Note: the PDK is modified. The flow below ran on IHP SG13G2 with a modified .lib file, in which the cells' delays, pin capacitances and power were randomly rescaled. The results are therefore not those of the original IHP SG13G2. The other PDK files (.lef, .gds, wire RC) are unchanged.

## src/rtl/ecc_serial_host.sv

```systemverilog
// Host-side serial initiator for the ECC core wrapper's bit-serial job interface.
// Serializes a parallel job onto the wrapper pins and deserializes the serial result.
module ecc_serial_host #(
  parameter int unsigned MAX_BITS = 128
) (
  input  logic                clk,
  input  logic                rst,
  input  logic                req_valid,
  output logic                req_ready,
  input  logic [1:0]          req_mode,
  input  logic [MAX_BITS-1:0] req_a,
  input  logic [MAX_BITS-1:0] req_prime,
  input  logic [MAX_BITS-1:0] req_mul,
  input  logic [MAX_BITS-1:0] req_px,
  input  logic [MAX_BITS-1:0] req_py,
  output logic                o_data_valid,
  output logic                o_mode,
  output logic                o_a,
  output logic                o_prime,
  output logic                o_mul,
  output logic                o_Pointx,
  output logic                o_Pointy,
  input  logic                i_data_valid,
  input  logic                i_Pointx,
  input  logic                i_Pointy,
  output logic                rsp_valid,
  input  logic                rsp_ready,
  output logic [MAX_BITS-1:0] rsp_x,
  output logic [MAX_BITS-1:0] rsp_y,
  output logic                stage,
  output logic                err_unexp
);

  localparam int unsigned CntW = $clog2(MAX_BITS);
  localparam logic [CntW-1:0] CntOne = CntW'(1);

  typedef enum logic [2:0] {
    StIdle, StSendValid, StSendMode, StSendData, StWaitRes, StRecv, StResp
  } state_e;

  state_e              state_q, state_d;
  logic [CntW-1:0]     cnt_q, cnt_d;
  logic                stage_q, stage_d;
  logic [1:0]          mode_q;
  logic [MAX_BITS-1:0] a_q, prime_q, mul_q, px_q, py_q;
  logic [MAX_BITS-1:0] rx_q, rx_d, ry_q, ry_d;
  logic [CntW-1:0]     n_m1;
  logic                accept;

  logic dv_q, mode_bit_q, a_bit_q, prime_bit_q, mul_bit_q, px_bit_q, py_bit_q, err_q;
  logic dv_d, mode_bit_d, a_bit_d, prime_bit_d, mul_bit_d, px_bit_d, py_bit_d, err_d;

  assign accept = (state_q == StIdle) && req_valid;

  // Operand width minus one, from the latched mode
  always_comb begin
    case (mode_q)
      2'b00:   n_m1 = CntW'(15);
      2'b01:   n_m1 = CntW'(31);
      2'b10:   n_m1 = CntW'(63);
      default: n_m1 = CntW'(127);
    endcase
  end

  // State, counters, job operands, result shifters and registered serial outputs
  always_ff @(posedge clk) begin
    if (!rst) begin
      state_q     <= StIdle;
      cnt_q       <= '0;
      stage_q     <= 1'b0;
      mode_q      <= 2'b01;
      a_q         <= '0;
      prime_q     <= '0;
      mul_q       <= '0;
      px_q        <= '0;
      py_q        <= '0;
      rx_q        <= '0;
      ry_q        <= '0;
      dv_q        <= 1'b0;
      mode_bit_q  <= 1'b0;
      a_bit_q     <= 1'b0;
      prime_bit_q <= 1'b0;
      mul_bit_q   <= 1'b0;
      px_bit_q    <= 1'b0;
      py_bit_q    <= 1'b0;
      err_q       <= 1'b0;
    end else begin
      state_q     <= state_d;
      cnt_q       <= cnt_d;
      stage_q     <= stage_d;
      rx_q        <= rx_d;
      ry_q        <= ry_d;
      dv_q        <= dv_d;
      mode_bit_q  <= mode_bit_d;
      a_bit_q     <= a_bit_d;
      prime_bit_q <= prime_bit_d;
      mul_bit_q   <= mul_bit_d;
      px_bit_q    <= px_bit_d;
      py_bit_q    <= py_bit_d;
      err_q       <= err_d;
      if (accept) begin
        px_q <= req_px;
        py_q <= req_py;
        // The wrapper retains mode/a/prime/mul across a point-only job
        if (!stage_q) begin
          mode_q  <= req_mode;
          a_q     <= req_a;
          prime_q <= req_prime;
          mul_q   <= req_mul;
        end
      end
    end
  end

  // Next-state, counter, stage and result-shift logic
  always_comb begin
    state_d = state_q;
    cnt_d   = cnt_q;
    stage_d = stage_q;
    rx_d    = rx_q;
    ry_d    = ry_q;
    case (state_q)
      StIdle: begin
        if (req_valid) begin
          state_d = StSendValid;
          rx_d    = '0;
          ry_d    = '0;
        end
      end
      StSendValid: begin
        if (stage_q) begin
          state_d = StSendData;
          cnt_d   = n_m1;
        end else begin
          state_d = StSendMode;
          cnt_d   = CntOne;
        end
      end
      StSendMode: begin
        if (cnt_q == '0) begin
          state_d = StSendData;
          cnt_d   = n_m1;
        end else begin
          cnt_d = cnt_q - CntOne;
        end
      end
      StSendData: begin
        if (cnt_q == '0) begin
          state_d = StWaitRes;
          stage_d = ~stage_q;
        end else begin
          cnt_d = cnt_q - CntOne;
        end
      end
      StWaitRes: begin
        // First strobe already carries the MSB
        if (i_data_valid) begin
          rx_d    = {rx_q[MAX_BITS-2:0], i_Pointx};
          ry_d    = {ry_q[MAX_BITS-2:0], i_Pointy};
          state_d = StRecv;
          cnt_d   = n_m1;
        end
      end
      StRecv: begin
        // cnt_q counts bits still to come; gaps in the strobe are simply waited out
        if (i_data_valid) begin
          rx_d = {rx_q[MAX_BITS-2:0], i_Pointx};
          ry_d = {ry_q[MAX_BITS-2:0], i_Pointy};
          if (cnt_q == CntOne) state_d = StResp;
          else                 cnt_d   = cnt_q - CntOne;
        end
      end
      StResp: begin
        if (rsp_ready) state_d = StIdle;
      end
      default: state_d = StIdle;
    endcase
  end

  // Serial output bits for the next cycle, selected from the upcoming state and bit index
  always_comb begin
    dv_d        = (state_d == StSendValid);
    mode_bit_d  = 1'b0;
    a_bit_d     = 1'b0;
    prime_bit_d = 1'b0;
    mul_bit_d   = 1'b0;
    px_bit_d    = 1'b0;
    py_bit_d    = 1'b0;
    if (state_d == StSendMode) mode_bit_d = mode_q[cnt_d[0]];
    if (state_d == StSendData) begin
      px_bit_d = px_q[cnt_d];
      py_bit_d = py_q[cnt_d];
      if (!stage_q) begin
        a_bit_d     = a_q[cnt_d];
        prime_bit_d = prime_q[cnt_d];
        mul_bit_d   = mul_q[cnt_d];
      end
    end
    err_d = i_data_valid && (state_q != StWaitRes) && (state_q != StRecv);
  end

  assign req_ready    = (state_q == StIdle);
  assign rsp_valid    = (state_q == StResp);
  assign rsp_x        = rsp_valid ? rx_q : '0;
  assign rsp_y        = rsp_valid ? ry_q : '0;
  assign stage        = stage_q;
  assign err_unexp    = err_q;
  assign o_data_valid = dv_q;
  assign o_mode       = mode_bit_q;
  assign o_a          = a_bit_q;
  assign o_prime      = prime_bit_q;
  assign o_mul        = mul_bit_q;
  assign o_Pointx     = px_bit_q;
  assign o_Pointy     = py_bit_q;

endmodule

```

## config.mk

```make
export PLATFORM = ihp-sg13g2
export DESIGN_NAME = ecc_serial_host
export DESIGN_NICKNAME = d
export VERILOG_FILES = /design/src/rtl/ecc_serial_host.sv
export SDC_FILE = /design/constraint.sdc
export NUM_CORES = 2
export LEC_CHECK = 0
export BUFFER_PORTS_ARGS = -buffer_cell sg13g2_buf_1
export CAP_MARGIN = 30
export CORE_ASPECT_RATIO = 1.1
export CORE_MARGIN = 20
export CORE_UTILIZATION = 40
export DETAILED_ROUTE_END_ITERATION = 16
export LIB_FILES = /design/modified/sg13g2_stdcell_typ_1p20V_25C.lib
export PLACE_DENSITY_LB_ADDON = 0.12
export SYNTH_ARGS = -nofsm -noshare
export SYNTH_HDL_FRONTEND = slang
export SYNTH_SLANG_ARGS = --single-unit
```

## constraint.sdc

```tcl
create_clock -name clk -period 3.8 [get_ports clk]
set_input_delay 0.95 -clock clk [delete_from_list [all_inputs] [get_ports clk]]
set_output_delay 0.95 -clock clk [all_outputs]
set_load 0.005 [all_outputs]
```

## ihp-sg13g2_excerpts/config.mk

```make
# From ihp-sg13g2/config.mk (excerpt)
# The design's config.mk overrides what is set with ?=.
export DONT_USE_CELLS += \
sg13g2_lgcp_1 \
sg13g2_sighold \
sg13g2_slgcp_1 \
sg13g2_dfrbp_2
export MIN_ROUTING_LAYER    ?= Metal2
export MAX_ROUTING_LAYER    ?= Metal5
```

## ihp-sg13g2_excerpts/tech.lef

```lef
# From ihp-sg13g2/lef/sg13g2_tech.lef (excerpt)
LAYER Metal1
  TYPE ROUTING ;
  DIRECTION HORIZONTAL ;
  PITCH 0.42 ;
  WIDTH 0.16 ;
END Metal1
LAYER Metal2
  TYPE ROUTING ;
  DIRECTION VERTICAL ;
  PITCH 0.48 ;
  WIDTH 0.20 ;
END Metal2
LAYER Metal3
  TYPE ROUTING ;
  DIRECTION HORIZONTAL ;
  PITCH 0.42 ;
  WIDTH 0.20 ;
END Metal3
LAYER Metal4
  TYPE ROUTING ;
  DIRECTION VERTICAL ;
  PITCH 0.48 ;
  WIDTH 0.20 ;
END Metal4
LAYER Metal5
  TYPE ROUTING ;
  DIRECTION HORIZONTAL ;
  PITCH 0.42 ;
  WIDTH 0.20 ;
END Metal5
# From ihp-sg13g2/lef/sg13g2_stdcell.lef (excerpt)
SITE CoreSite
  CLASS CORE ;
  SIZE 0.48 BY 3.78 ;
END CoreSite
```

## ihp-sg13g2_excerpts/setRC.tcl

```tcl
# From ihp-sg13g2/setRC.tcl (excerpt)
# Resistance in kohm and capacitance in pF, per um of wire. Final timing uses extracted values instead.
set_layer_rc -layer Metal2 -resistance 2.53519E-03 -capacitance 1.69121E-04
set_layer_rc -layer Metal3 -resistance 1.54329E-03 -capacitance 1.82832E-04
set_layer_rc -layer Metal4 -resistance 6.31424E-04 -capacitance 1.66454E-04
set_layer_rc -layer Metal5 -resistance 6.84051E-04 -capacitance 8.57431E-05
set_wire_rc -signal -resistance 2.07259E-03 -capacitance 1.73072E-04
set_wire_rc -clock -resistance 2.48603E-03 -capacitance 1.44812E-04
```

## ihp-sg13g2_excerpts/modified/cells.lib

```liberty
/* modified .lib: these are not the original PDK's values */
/* An excerpt, not the whole library; the values are the modified ones that the flow read. Cells:
   for some kinds of gate, the type with the most instances after synthesis. Some cells of the worst
   setup path after synthesis are included. Some of that path's arcs have their delay table, with
   only the index points near the path's slews and loads. Of an arc's conditions, only those that
   set its delay on the path are kept. Further tables are examples, with their first few index
   points only. Everything else is left out. */
/* /design/modified/sg13g2_stdcell_typ_1p20V_25C.lib (modified) */
library (sg13g2_stdcell_typ_1p20V_25C) {
  delay_model : table_lookup;
  capacitive_load_unit (1,pf);
  leakage_power_unit : "1pW";
  time_unit : "1ns";
  voltage_unit : "1V";
  nom_voltage : 1.2;
  power_lut_template (POWER_7x7ds1) {
    variable_1 : input_transition_time;
    variable_2 : total_output_net_capacitance;
  }
  lu_table_template (TIMING_DELAY_7x7ds1) {
    variable_1 : input_net_transition;
    variable_2 : total_output_net_capacitance;
  }
  power_lut_template (passive_POWER_7x1ds1) {
    variable_1 : input_transition_time;
  }
  cell (sg13g2_a21o_1) {
    area : 12.7008;
    pin (X) {
      direction : "output";
      function : "((A1*A2)+B1)";
      timing () {
        related_pin : "A2";
        timing_sense : positive_unate;
        timing_type : combinational;
        when : "!B1";
        cell_rise (TIMING_DELAY_7x7ds1) {
          index_1 ("0.0966, 0.174, 0.3294");
          index_2 ("0.001, 0.0234, 0.039");
          values ( \
            "0.110836, 0.177587, 0.218855", \
            "0.133641, 0.20142, 0.242757", \
            "0.168044, 0.237675, 0.279006" \
          );
        }
      }
    }
    pin (A1) {
      direction : "input";
      capacitance : 0.00225559;
    }
    pin (A2) {
      direction : "input";
      capacitance : 0.00233009;
    }
    pin (B1) {
      direction : "input";
      capacitance : 0.00218425;
    }
  }
  cell (sg13g2_a22oi_1) {
    area : 10.8486;
    cell_leakage_power : 65.2665;
    pin (Y) {
      direction : "output";
      function : "!((A1*A2)+(B1*B2))";
    }
    pin (A1) {
      direction : "input";
      capacitance : 0.002576;
    }
    pin (A2) {
      direction : "input";
      capacitance : 0.00256942;
    }
    pin (B1) {
      direction : "input";
      capacitance : 0.00252143;
    }
    pin (B2) {
      direction : "input";
      capacitance : 0.00250277;
    }
  }
  cell (sg13g2_and2_1) {
    area : 9.072;
    cell_leakage_power : 89.4465;
    pin (X) {
      direction : "output";
      function : "(A*B)";
      timing () {
        related_pin : "A";
        timing_sense : positive_unate;
        timing_type : combinational;
        cell_rise (TIMING_DELAY_7x7ds1) {
          index_1 ("0.0186, 0.0966, 0.174");
          index_2 ("0.001, 0.0234");
          values ( \
            "0.0835348, 0.170203", \
            "0.124094, 0.211989", \
            "0.15071, 0.239646" \
          );
        }
      }
      internal_power () {
        related_pin : "B";
        rise_power (POWER_7x7ds1) {
          index_1 ("0.0186, 0.0966, 0.174");
          index_2 ("0.001, 0.0234, 0.039");
          values ( \
            "0.0123962, 0.0130347, 0.0130384", \
            "0.0120051, 0.0125766, 0.0127295", \
            "0.0119339, 0.0124103, 0.0124654" \
          );
        }
      }
    }
    pin (A) {
      direction : "input";
      capacitance : 0.00200862;
    }
    pin (B) {
      direction : "input";
      capacitance : 0.00200353;
    }
  }
  cell (sg13g2_buf_1) {
    area : 7.2576;
    cell_leakage_power : 63.9839;
    pin (X) {
      direction : "output";
      function : "A";
    }
    pin (A) {
      direction : "input";
      capacitance : 0.00196915;
    }
  }
  cell (sg13g2_buf_2) {
    area : 9.072;
    pin (X) {
      direction : "output";
      function : "A";
      timing () {
        related_pin : "A";
        timing_sense : positive_unate;
        timing_type : combinational;
        cell_fall (TIMING_DELAY_7x7ds1) {
          index_1 ("0.0186, 0.0966");
          index_2 ("0.001, 0.0468");
          values ( \
            "0.0830249, 0.166692", \
            "0.132367, 0.217803" \
          );
        }
      }
    }
    pin (A) {
      direction : "input";
      capacitance : 0.00227876;
    }
  }
  cell (sg13g2_dfrbpq_1) {
    area : 48.9888;
    cell_leakage_power : 260.363;
    pin (Q) {
      direction : "output";
      function : "IQ";
      timing () {
        related_pin : "CLK";
        timing_sense : non_unate;
        timing_type : rising_edge;
        cell_rise (TIMING_DELAY_7x7ds1) {
          index_1 ("0.0186, 0.0966, 0.174");
          index_2 ("0.001, 0.0234, 0.039");
          values ( \
            "0.24072, 0.341196, 0.407903", \
            "0.29858, 0.399941, 0.466826", \
            "0.33811, 0.439285, 0.506153" \
          );
        }
      }
    }
    pin (CLK) {
      direction : "input";
      capacitance : 0.00276968;
      internal_power () {
        rise_power (passive_POWER_7x1ds1) {
          index_1 ("0.0186, 0.0966, 0.174");
          values ( \
            "0.0185586, 0.0179096, 0.017954" \
          );
        }
      }
    }
    pin (D) {
      direction : "input";
      capacitance : 0.00141962;
    }
    pin (RESET_B) {
      direction : "input";
      capacitance : 0.00508666;
    }
    ff (IQ,IQN) {
      clear : "RESET_B'";
      clocked_on : "CLK";
      next_state : "D";
    }
  }
  cell (sg13g2_inv_1) {
    area : 5.4432;
    cell_leakage_power : 28.3514;
    pin (Y) {
      direction : "output";
      function : "!(A)";
      timing () {
        related_pin : "A";
        timing_sense : negative_unate;
        timing_type : combinational;
        cell_rise (TIMING_DELAY_7x7ds1) {
          index_1 ("0.0186, 0.0966, 0.174");
          index_2 ("0.001, 0.0234");
          values ( \
            "0.0341374, 0.140929", \
            "0.0661234, 0.211449", \
            "0.0821024, 0.26731" \
          );
        }
      }
    }
    pin (A) {
      direction : "input";
      capacitance : 0.00275275;
    }
  }
  cell (sg13g2_mux2_1) {
    area : 18.144;
    cell_leakage_power : 219.242;
    pin (X) {
      direction : "output";
      function : "(!S*A0)+(S*A1)";
      timing () {
        related_pin : "S";
        timing_sense : negative_unate;
        timing_type : combinational;
        when : "(A0 * !A1)";
        cell_rise (TIMING_DELAY_7x7ds1) {
          index_1 ("0.0186, 0.0966");
          index_2 ("0.001, 0.0234");
          values ( \
            "0.132896, 0.212525", \
            "0.171192, 0.25094" \
          );
        }
      }
      internal_power () {
        related_pin : "S";
        rise_power (POWER_7x7ds1) {
          index_1 ("0.0186, 0.0966");
          index_2 ("0.001, 0.0234");
          values ( \
            "0.0132521, 0.0138078", \
            "0.0131187, 0.0136462" \
          );
        }
      }
    }
    pin (A0) {
      direction : "input";
      capacitance : 0.00241908;
    }
    pin (A1) {
      direction : "input";
      capacitance : 0.00250961;
    }
    pin (S) {
      direction : "input";
      capacitance : 0.00439377;
    }
  }
  cell (sg13g2_nand2_1) {
    area : 7.2576;
    cell_leakage_power : 64.9965;
    pin (Y) {
      direction : "output";
      function : "!(A*B)";
    }
    pin (A) {
      direction : "input";
      capacitance : 0.00256848;
    }
    pin (B) {
      direction : "input";
      capacitance : 0.00265053;
    }
  }
  cell (sg13g2_nand3b_1) {
    area : 12.7008;
    pin (Y) {
      direction : "output";
      function : "!(!A_N*B*C)";
      timing () {
        related_pin : "C";
        timing_sense : negative_unate;
        timing_type : combinational;
        cell_fall (TIMING_DELAY_7x7ds1) {
          index_1 ("0.0186, 0.0966, 0.174");
          index_2 ("0.001, 0.0234");
          values ( \
            "0.086738, 0.282688", \
            "0.122719, 0.326809", \
            "0.146779, 0.36436" \
          );
        }
      }
    }
    pin (A_N) {
      direction : "input";
      capacitance : 0.00197808;
    }
    pin (B) {
      direction : "input";
      capacitance : 0.00264605;
    }
    pin (C) {
      direction : "input";
      capacitance : 0.00266096;
    }
  }
  cell (sg13g2_nor2b_1) {
    area : 9.072;
    cell_leakage_power : 69.0367;
    pin (Y) {
      direction : "output";
      function : "!(A+!B_N)";
    }
    pin (A) {
      direction : "input";
      capacitance : 0.00315736;
    }
    pin (B_N) {
      direction : "input";
      capacitance : 0.0024472;
    }
  }
  cell (sg13g2_nor3_1) {
    area : 9.072;
    pin (Y) {
      direction : "output";
      function : "!(A+B+C)";
      timing () {
        related_pin : "C";
        timing_sense : negative_unate;
        timing_type : combinational;
        cell_fall (TIMING_DELAY_7x7ds1) {
          index_1 ("0.0186, 0.0966");
          index_2 ("0.001, 0.0234");
          values ( \
            "0.0429554, 0.131953", \
            "0.0853621, 0.214997" \
          );
        }
      }
    }
    pin (A) {
      direction : "input";
      capacitance : 0.00325186;
    }
    pin (B) {
      direction : "input";
      capacitance : 0.00326404;
    }
    pin (C) {
      direction : "input";
      capacitance : 0.00313066;
    }
  }
  cell (sg13g2_o21ai_1) {
    area : 9.072;
    cell_leakage_power : 110.177;
    pin (Y) {
      direction : "output";
      function : "!((A1+A2)*B1)";
      timing () {
        related_pin : "A1";
        timing_sense : negative_unate;
        timing_type : combinational;
        cell_rise (TIMING_DELAY_7x7ds1) {
          index_1 ("0.0186, 0.0966, 0.174");
          index_2 ("0.001, 0.0234");
          values ( \
            "0.115636, 0.386875", \
            "0.164953, 0.442935", \
            "0.197019, 0.490913" \
          );
        }
      }
    }
    pin (A1) {
      direction : "input";
      capacitance : 0.00350641;
    }
    pin (A2) {
      direction : "input";
      capacitance : 0.00347422;
    }
    pin (B1) {
      direction : "input";
      capacitance : 0.00333802;
    }
  }
  cell (sg13g2_or3_1) {
    area : 12.7008;
    cell_leakage_power : 69.4961;
    pin (X) {
      direction : "output";
      function : "(A+B+C)";
      timing () {
        related_pin : "A";
        timing_sense : positive_unate;
        timing_type : combinational;
        cell_rise (TIMING_DELAY_7x7ds1) {
          index_1 ("0.0186, 0.0966, 0.174");
          index_2 ("0.001, 0.0234, 0.039");
          values ( \
            "0.0813411, 0.166568, 0.221643", \
            "0.132857, 0.218581, 0.273605", \
            "0.167881, 0.254981, 0.309957" \
          );
        }
      }
    }
    pin (A) {
      direction : "input";
      capacitance : 0.00277583;
    }
    pin (B) {
      direction : "input";
      capacitance : 0.00270456;
    }
    pin (C) {
      direction : "input";
      capacitance : 0.0025713;
    }
  }
  cell (sg13g2_tiehi) {
    area : 7.2576;
    cell_leakage_power : 37.743;
    pin (L_HI) {
      direction : "output";
      function : "1";
    }
  }
  cell (sg13g2_xnor2_1) {
    area : 14.5152;
    cell_leakage_power : 87.6452;
    pin (Y) {
      direction : "output";
      function : "!(A^B)";
      timing () {
        related_pin : "A";
        timing_sense : non_unate;
        timing_type : combinational;
        cell_rise (TIMING_DELAY_7x7ds1) {
          index_1 ("0.0186, 0.0966");
          index_2 ("0.001, 0.0234, 0.039");
          values ( \
            "0.0685391, 0.234883, 0.348197", \
            "0.103242, 0.275415, 0.389188" \
          );
        }
      }
    }
    pin (A) {
      direction : "input";
      capacitance : 0.00421634;
    }
    pin (B) {
      direction : "input";
      capacitance : 0.00381623;
    }
  }
}
```

# results with the modified .lib
=== Cells and area after synthesis, for the excerpt's cell types ===
{| class="wikitable"
|+ Instances and area
! cell type !! number !! total area (um^2)
|-
| and2_1 || 1170 || 10614.2
|-
| dfrbpq_1 || 917 || 44922.7
|-
| mux2_1 || 841 || 15259.1
|-
| buf_1 || 306 || 2220.8
|-
| nor2b_1 || 267 || 2422.2
|-
| a22oi_1 || 261 || 2831.5
|-
| o21ai_1 || 39 || 353.8
|-
| nand2_1 || 38 || 275.8
|-
| nor3_1 || 22 || 199.6
|-
| buf_2 || 21 || 190.5
|-
| a21o_1 || 8 || 101.6
|-
| nand3b_1 || 8 || 101.6
|-
| inv_1 || 7 || 38.1
|-
| or3_1 || 6 || 76.2
|-
| xnor2_1 || 1 || 14.5
|-
| tiehi || 1 || 7.3
|-
| types not in the excerpt (22) || 356 || 7878.1
|-
| total || 4269 || 87507.7
|}

=== Worst setup path after synthesis, arc by arc ===
Ideal clock, no wire load.

* Path type: input -> register
* Input arrival: 0.9500 ns

{| class="wikitable"
|+ Arcs
! cell type !! timing arc !! edge in and out !! input slew (ns) !! fanout !! load capacitance (pF) !! arc delay (ns) !! arrival at the output (ns)
|-
| buf_8 || A to X || rise to rise || 0.0000 || 10 || 0.0264 || 0.0772 || 1.0272
|-
| nand3b_1 || C to Y || rise to fall || 0.0351 || 1 || 0.0022 || 0.1053 || 1.1325
|-
| buf_2 || A to X || fall to fall || 0.0701 || 6 || 0.0169 || 0.1451 || 1.2775
|-
| nor2_2 || B to Y || fall to rise || 0.0546 || 5 || 0.0122 || 0.1401 || 1.4177
|-
| a21o_1 || A2 to X || rise to rise || 0.1355 || 1 || 0.0034 || 0.1294 || 1.5470
|-
| buf_4 || A to X || rise to rise || 0.0297 || 8 || 0.0246 || 0.1308 || 1.6778
|-
| nand2_2 || B to Y || rise to fall || 0.0571 || 1 || 0.0073 || 0.0863 || 1.7641
|-
| buf_8 || A to X || fall to fall || 0.0547 || 3 || 0.0365 || 0.1263 || 1.8904
|-
| buf_16 || A to X || fall to fall || 0.0412 || 7 || 0.1021 || 0.1250 || 2.0154
|-
| buf_16 || A to X || fall to fall || 0.0482 || 10 || 0.0479 || 0.1164 || 2.1318
|-
| mux2_1 || S to X || fall to rise || 0.0351 || 1 || 0.0025 || 0.1462 || 2.2780
|-
| mux4_1 || A2 to X || rise to rise || 0.0358 || 1 || 0.0032 || 0.1816 || 2.4596
|-
| nor3_1 || C to Y || rise to fall || 0.0417 || 1 || 0.0032 || 0.0656 || 2.5253
|-
| nor4_1 || B to Y || fall to rise || 0.0687 || 1 || 0.0028 || 0.2666 || 2.7918
|-
| nand3_1 || C to Y || rise to fall || 0.2046 || 1 || 0.0024 || 0.1647 || 2.9566
|-
| a221oi_1 || B1 to Y || fall to rise || 0.0879 || 1 || 0.0014 || 0.1155 || 3.0720
|}

* Arrival time: 3.0720 ns
* Required time: 3.5896 ns
* Slack: 0.5176 ns

# results with the modified .lib
==> out/metrics.csv <==
metric;value;unit
post-place-ws;-0.464;ns
timing.final.crit_share;93.8;%
syn2layout_area_growth;25.4;%
num_rows;129;
hold_class;reg -> reg;
max_freq;0.281;GHz
ios;916;
rsz0062_at_grt;no;
grt_use_total;11.3;%
dieArea;258000;µm²
gp_congestion;0.618;
setup_tns;0;ns
drtIter0Drc;1587;
dr_wl_metal3;118000;µm
critPathRequiredTime;4.16;ns
insertion_delay;0.57;ns
syn_area_per_cell;20.5;µm²
highest_layer;Metal5;
worstPathMaxFanout;6;
run_status;finished, violations left;
num-nets-final;7190;
synth_area;87500;µm²
final_hold_viol_count;0;
ys_top_cells_by_count;and2_1, dfrbpq_1, mux2_1;
dp_hpwl;193000;µm
cts_tree;built;
ys.flop_type;dfrbpq_1;
clock-sinks;917;
placed_area;102000;µm²
power;55.2;mW
grt_pass1_wl;325000;µm
synth-seq-area-share;51.3;%
ys_types;38;
vdd_drop_max;5.88;mV
place.port_buffers;915;
ys_ff_latch;917;
drv_fanout;1;
min_period;3.56;ns
violations;max-fanout violations;
synth_largest_area_cell;dfrbpq_1;
ys_top_cells_by_area;dfrbpq_1, mux2_1, and2_1, mux4_1, a22oi_1;
slew_viol_final;0;
yosysMostFrequentCell;and2_1;
antenna_found_initial;16;
grt-ovfl-total;0;
setup_viol;0;
cts_buffers;164;
vias;35800;
synth-warning-count;1;
reg2reg_slack;0.27;ns
critPathKind;in -> reg;
cts_buffer_depth;4;
coreArea;217000;µm²
max-cap-violations;0;
timing.hold.ws;0.477;ns
path_cells;buf_1 > nand3b_1 > buf_2 > o21ai_1 > o21ai_1 > a221oi_1 > buf_2 > and2_1 > buf_2 > buf_1 > nor2b_1 > nor3_1 > nor3_1 > a221oi_1;
cp_slowest_stage_delay;0.35;ns
drc_errors;0;
synthCells;4269;
finClkSkew;0.0121;ns
cts_htree_levels;5;
critical_path.startpoint;i_data_valid;
antennaDiodeCount;0;
wl_per_cell;35.2;µm
clkSlewWorstSetupHoldPaths;0.03;ns
cp-end-kind;flip-flop;
crit_top_cell;buf_2;
grt_pass1_vias;38900;
hp-start;rx_q[41]$_SDFFE_PN0P_;
crit_arrival;3.93;ns
cts_root_buf;buf_16;
routed-wl-metal4;3940;µm
ctsHoldBuffers;0;
fp.dieH;531;µm
final_area;110000;µm²
p_leak;4750;nW
die_x;486;µm
start_kind;input pin;
tightest_slew;0.508;ns
layoutNonFillerInstCount;6553;
drive_gt1_share;4.96;%
r2r-start;cnt_q[4]$_SDFF_PN0_;
grt_max_degree;17;
power_density;503;nW/µm²
via_per_inst;5.46;
drt-total-wl;231000;µm
taps;0;
wl_metal2;109000;µm
placed_cells;6367;
final.setup.worst_slack;0.235;ns
netlist.area_leader.share;51.3;%
max_slew_margin;79.7;%
start_util;40.3;%
ant_nets;0;
dr.pass1.iters;5;
final_core_util;50.5;%
cp_slowest_cell;nor2b_1;
registers in the layout, indices dropped and copies added (netlist names), 2 cells and up:
name	cells
ry_q	128
a_q	128
rx_q	128
py_q	128
px_q	128
prime_q	128
state_q	3
mode_q	2
mul_q	128
cnt_q	7
path summary, 6_finish.rpt:
| check | depth (start not counted) | to |
|---|---|---|
| worst min-delay path | 2 | rx_q[42]$_SDFFE_PN0P_ |
| worst min register to register | 2 | rx_q[42]$_SDFFE_PN0P_ |
| worst max register to register | 16 | o_Pointx$_SDFF_PN0_ |
| worst max-delay path | 14 | o_a$_SDFF_PP0_ |
critical path: cells and delay by family:
family	cells	cell delay (ns)
AO/OA/AOI/OAI	4	0.73
AND/OR/NAND/NOR	5	1.16
buffers and inverters	5	1.09
logic make-up (layout without fill, tap and decap cells):
family	count (synthesis)	after routing	synth area share (%)
and+or+nand+nor	1629	1629	16.9
muxes	954	954	22.4
DFF	917	917	51.3
buffers and inverters	415	1783	5.03
AOI/OAI and AO/OA	352	352	4.33
other	1	917	0.00829
xor gates and xnor gates	1	1	0.0166
placed cells by master (no fill, tap or decap), types with 3 or more instances in the layout:
cell      instances
buf_1          1471
and2_1         1170
tiehi           917
dfrbpq_1        915
mux2_1          841
nor2b_1         267
a22oi_1         261
buf_16          177
buf_2           121
mux4_1          113
nor2_1           42
o21ai_1          39
nand2_1          37
a21oi_1          25
nor3_1           22
nand3_1          20
a221oi_1         19
nand2b_1         11
nand3b_1          8
nand4_1           8
a21o_1            8
nor2_2            7
inv_1             6
or3_1             6
or2_1             6
and3_1            5
nor4_1            5
nand2_2           4
inv_2             4
nor3_2            3
or4_1             3
buf_8             3
power by group:
part | internal (mW) | switching [mW]
clock network | 10.6 | 3.07
logic | 11.1 | 4.88
registers | 25.0 | 0.557
per-layer routing:
layer	up-vias	track usage (%)
Metal1	19200	-
Metal2	16100	24.3
Metal3	499	20.8
Metal5	-	0
Metal4	30	0.135
repair_timing:
| item | in CTS | in global routing |
|---|---|---|
| pin swaps | 2 | 3 |
| endpoints found under the setup margin | 238 | 127 |
| cloned | 0 | 0 |
| resized for setup | 7 | 7 |
| setup buffers | 2 | 6 |
final cells by class:
| cell class | count | area, µm² |
|---|---|---|
| fillers | 12200 | 107000 |
| flip-flops and latches | 917 | 44900 |
| multi-input cells | 2936 | 38200 |
| repair buffers | 1594 | 11800 |
| clock buffers | 178 | 8050 |
| tie cells | 917 | 6660 |
| inverters | 11 | 72.6 |
No activity file was read; power rests on OpenSTA's default activity.
